File: config.mk
export PLATFORM = ihp-sg13g2
export DESIGN_NAME = to_lower_stream
export DESIGN_NICKNAME = d
export VERILOG_FILES = /design/src/rtl/to_lower_stream.sv
export SDC_FILE = /design/constraint.sdc
export NUM_CORES = 1
export LEC_CHECK = 0
export BUFFER_PORTS_ARGS = -buffer_cell sg13g2_buf_2
export CELL_PAD_IN_SITES_DETAIL_PLACEMENT = 1
export CELL_PAD_IN_SITES_GLOBAL_PLACEMENT = 2
export CORE_MARGIN = 20
export CORE_UTILIZATION = 30
export DETAILED_ROUTE_END_ITERATION = 10
export PLACE_DENSITY_LB_ADDON = 0.1
export REMOVE_ABC_BUFFERS = 1
export SETUP_SLACK_MARGIN = 0.2
export SLEW_MARGIN = 20
export SYNTH_ARGS = -nofsm -noshare
export SYNTH_HDL_FRONTEND = slang
export SYNTH_SLANG_ARGS = --single-unit
File: constraint.sdc
create_clock -name clk -period 2.67 [get_ports clk]
set_input_delay 0.534 -clock clk [delete_from_list [all_inputs] [get_ports clk]]
set_output_delay 0.534 -clock clk [all_outputs]
set_load 0.05 [all_outputs]
File: src/rtl/to_lower_stream.sv
// Byte stream filter that folds ASCII 'A'..'Z' to lowercase into a circular output
// buffer, with saturating statistics for converted and high-bit bytes.
module to_lower_stream #(
  parameter int DEPTH = 4
) (
  input  logic        clk,
  input  logic        rst,
  input  logic [7:0]  in_data,
  input  logic        in_valid,
  output logic        in_ready,
  output logic [7:0]  out_data,
  output logic        out_valid,
  input  logic        out_ready,
  input  logic        clr_counts,
  output logic [3:0]  level,
  output logic [15:0] conv_count,
  output logic [15:0] hi_count
);

  localparam int PW = (DEPTH > 1) ? $clog2(DEPTH) : 1;

  logic [7:0]    r_mem [DEPTH];
  logic [PW-1:0] r_wr_ptr;
  logic [PW-1:0] r_rd_ptr;
  logic [3:0]    r_level;
  logic [15:0]   r_conv_count;
  logic [15:0]   r_hi_count;

  logic w_accept;
  logic w_emit;
  logic w_is_upper;

  function automatic logic is_upper(input logic [7:0] b);
    return (b >= 8'h41) && (b <= 8'h5A);
  endfunction

  function automatic logic [7:0] to_lower(input logic [7:0] b);
    return is_upper(b) ? (b | 8'h20) : b;
  endfunction

  function automatic logic [15:0] sat_inc(input logic [15:0] c);
    return (c == 16'hFFFF) ? c : c + 16'd1;
  endfunction

  function automatic logic [PW-1:0] ptr_next(input logic [PW-1:0] p);
    return (p == PW'(DEPTH - 1)) ? '0 : p + PW'(1);
  endfunction

  // Handshake flags come from registered occupancy only.
  assign in_ready   = (r_level < 4'(DEPTH));
  assign out_valid  = (r_level != 4'd0);
  assign out_data   = r_mem[r_rd_ptr];
  assign level      = r_level;
  assign conv_count = r_conv_count;
  assign hi_count   = r_hi_count;

  assign w_accept   = in_valid && in_ready;
  assign w_emit     = out_valid && out_ready;
  assign w_is_upper = is_upper(in_data);

  // Storage holds already-converted bytes; stale writes during reset are harmless.
  always_ff @(posedge clk) begin
    if (w_accept) r_mem[r_wr_ptr] <= to_lower(in_data);
  end

  always_ff @(posedge clk) begin
    if (rst) begin
      r_wr_ptr <= '0;
      r_rd_ptr <= '0;
      r_level  <= 4'd0;
    end else begin
      if (w_accept) r_wr_ptr <= ptr_next(r_wr_ptr);
      if (w_emit)   r_rd_ptr <= ptr_next(r_rd_ptr);
      case ({w_accept, w_emit})
        2'b10:   r_level <= r_level + 4'd1;
        2'b01:   r_level <= r_level - 4'd1;
        default: r_level <= r_level;
      endcase
    end
  end

  // Clear wins over a same-edge increment.
  always_ff @(posedge clk) begin
    if (rst || clr_counts) begin
      r_conv_count <= 16'd0;
      r_hi_count   <= 16'd0;
    end else begin
      if (w_accept && w_is_upper) r_conv_count <= sat_inc(r_conv_count);
      if (w_accept && in_data[7]) r_hi_count   <= sat_inc(r_hi_count);
    end
  end

endmodule

==> run_results.csv <==
group,metric,value,unit
sta,skew,6.75,ps
sta,grt_setup_unrepaired,"no",
layout,diodes,0,
layout,fillers,1438,
die,rows,38,
power,p_int,2.86,mW
placed_design,dp_hpwl,9.93,mm
synthesis,synth_common_cells,"dfrbpq_1, mux2_1, nor2_1, a21oi_1, and2_1",
global_route,grt_pass1_vias,2929,
clocking,cts.clk_slew.worst_paths,30,ps
global_route,grt_pass1_wl,20.2,mm
sta,drv_fanout,1,
sta,setup_violations,0,
outcome,status,"complete, but fails checks",
global_route,antenna_found_initial,0,
clocking,holdBufCountCts,0,
sta,slew_headroom,81.8,%
layout,area_delta_synth_final,28.0,%
die,start_util,30.9,%
die,tap_cells,0,
sta,min_period_over_period,66.9,%
worst_setup_path,cp-start-kind,"flip-flop",
power,vdd_ir_drop_max,3.87,mV
power,switching_share,19.4,%
route,drt-initial-drc-count,64,
layout,fin_cells,476,
sta,finalHoldViolCount,0,
global_route,overflow,0,
clocking,cts_resized,0,
worst_setup_path,end_kind,"output pin",
clocking,clockBufferDepth,2,
clocking,cts_tree,"built",
sta,fin_ws,884,ps
die,die_area,35200,sq um
placed_design,place_congestion,0.516,
global_route,grtUsageTotal,5.13,%
outcome,violations,"fanout limit",
route,wl,12.9,mm
worst_setup_path,crit_required,2140,ps
sta,worst_pin_slew,455,ps
die,die_w,188,microns
power,pwr-share-seq,51.6,%
placed_design,io_buffers,58,
synthesis,synthCells,323,
die,die_h,188,microns
route,viasPerCell,5.53,
synthesis,synth_area_leaders,"dfrbpq_1, mux2_1, mux4_1",
sta,timing.final.crit_period,1790,ps
worst_setup_path,critPathMaxFanout,8,
clocking,cts_setup_buffers,0,
route,drc,0,
layout,nets,485,
die,ios,59,
clocking,clk_latency,300,ps
layout,final_layout_size_suffix_gt1_share,17.4,%
worst_setup_path,arrival,1250,ps
power,p_leak,810,nW
placed_design,dpl.cell_count,453,
synthesis,synth_most_common_cell,"dfrbpq_1",
power,combPwrFrac,12.2,%
clocking,htreeDepth,4,
route,route.vias.total,2631,
synthesis,syn_area,6540,sq um
route,routedWlPerCell,27.1,microns
synthesis,seq_area_frac_synth,55.4,%
synthesis,ys_warn_count,1,
hold_path,hp-class,"flip-flop to flip-flop",
route,postRouteAntennaNets,0,
clocking,clockRootBuffer,"buf_8",
power,power_frac_clock,36.1,%
global_route,grt_max_degree,17,
clocking,numCtsBuffers,17,
worst_setup_path,critPathKind,"flip-flop to output pin",
synthesis,synth_seq_cells,74,
synthesis,synth_top_area_share,55.4,%
sta,final_max_slew_viol_count,0,
clocking,cts_sinks,74,
sta,finalSetupTns,0,ps
synthesis,synth.largest_area_cell,"dfrbpq_1",
synthesis,synthFlopType,"dfrbpq_1",
power,switchingPower,689,uW
route,dr.pass1.iters,5,
run,max_cap_viol_count,0,
die,core,21200,sq um
sta,timing.hold.ws,288,ps
sta,fmax,560,MHz
synthesis,synth_area_per_cell,20.3,sq um
placed_design,dp_slack,801,ps
power,p_per_area,424,nW/um^2
synthesis,synth.distinct_cells,32,
routing by layer:
metal   up-vias  global-route usage [%]  wire [microns]  share of wire, %
Metal4        0                       0              18              0.14
Metal1     1458                       -               -                 -
Metal5        -                       0               0                 0
Metal3        8                    8.76            6040                47
Metal2     1165                    12.1            6830                53
cell usage in the layout, fill, tap and decap left out, drive strengths merged:
| master | count |
|---|---|
| buf | 86 |
| dfrbpq | 74 |
| tiehi | 74 |
| mux2 | 35 |
| nor2 | 30 |
| a21oi | 20 |
| inv | 19 |
| and2 | 18 |
| nor3 | 15 |
| nand3 | 13 |
| nand2 | 13 |
| and4 | 11 |
| o21ai | 10 |
| nand4 | 9 |
| xnor2 | 9 |
| mux4 | 8 |
| nor4 | 7 |
| a21o | 6 |
| nand3b | 4 |
| xor2 | 3 |
| and3 | 3 |
| a221oi | 2 |
| or2 | 2 |
| a22oi | 2 |
| nand2b | 1 |
| nor2b | 1 |
| or3 | 1 |
power groups by stage:
stage          Combinational (mW)  Clock, mW  Sequential (mW)
3_5_place_dp                0.439          0             1.85
4_1_cts                     0.441       1.32             1.84
3_3_place_gp                0.437          0             1.85
5_1_grt                     0.466       1.36             1.85
2_1_floorplan               0.325          0             1.83
6_report                    0.434       1.28             1.83
worst max-delay path, stage by stage (launching register included):
cell and delay (ps):
dfrbpq_1 460, mux4_1 350, buf_2 150
layout make-up:
class                   count  area, sq um  area share, %
flip-flops and latches     74         3630           43.3
multi-input cells         223         2750           32.9
clock buffers              17          749           8.95
repair buffers             69          606           7.24
tie cells                  74          537           6.42
inverters                  13         70.8          0.845
clock inverters             6         32.7          0.390
flip-flops by register name, indices dropped and copies added (netlist names), named ones only:
| signal | cells |
|---|---|
| hi_count | 16 |
| r_wr_ptr | 2 |
| r_rd_ptr | 2 |
| r_mem | 32 |
| conv_count | 16 |
| level | 4 |
metrics by stage:
step           power [mW]  utilization, %  cell area, sq um
2_1_floorplan        2.16               -              6980
3_3_place_gp         2.28            35.9              7590
3_5_place_dp         2.29            35.9              7590
4_1_cts              3.60            39.6              8370
5_1_grt              3.68            39.6              8370
6_report             3.55            39.6              8370
kinds of logic after synthesis:
family | Yosys count | synth area share [%]
AND/OR/NAND/NOR | 128 | 18.8
flip-flops | 74 | 55.4
multiplexers | 43 | 14.5
AO/OA/AOI/OAI | 40 | 6.10
buffers and inverters | 25 | 2.44
XOR/XNOR | 12 | 2.66
other | 1 | 0.111
worst paths after layout:
kind               startpoint          end  slack, ps  depth (start not counted)
setup / recovery    flip-flop  out_data[5]        880                          2
hold / removal    r_mem[2][5]  r_mem[2][5]        290                          2
setup reg to reg     level[3]  r_mem[1][4]       1180                          5
hold reg to reg   r_mem[2][5]  r_mem[2][5]        290                          2
Power figures use the tool's default switching activity.
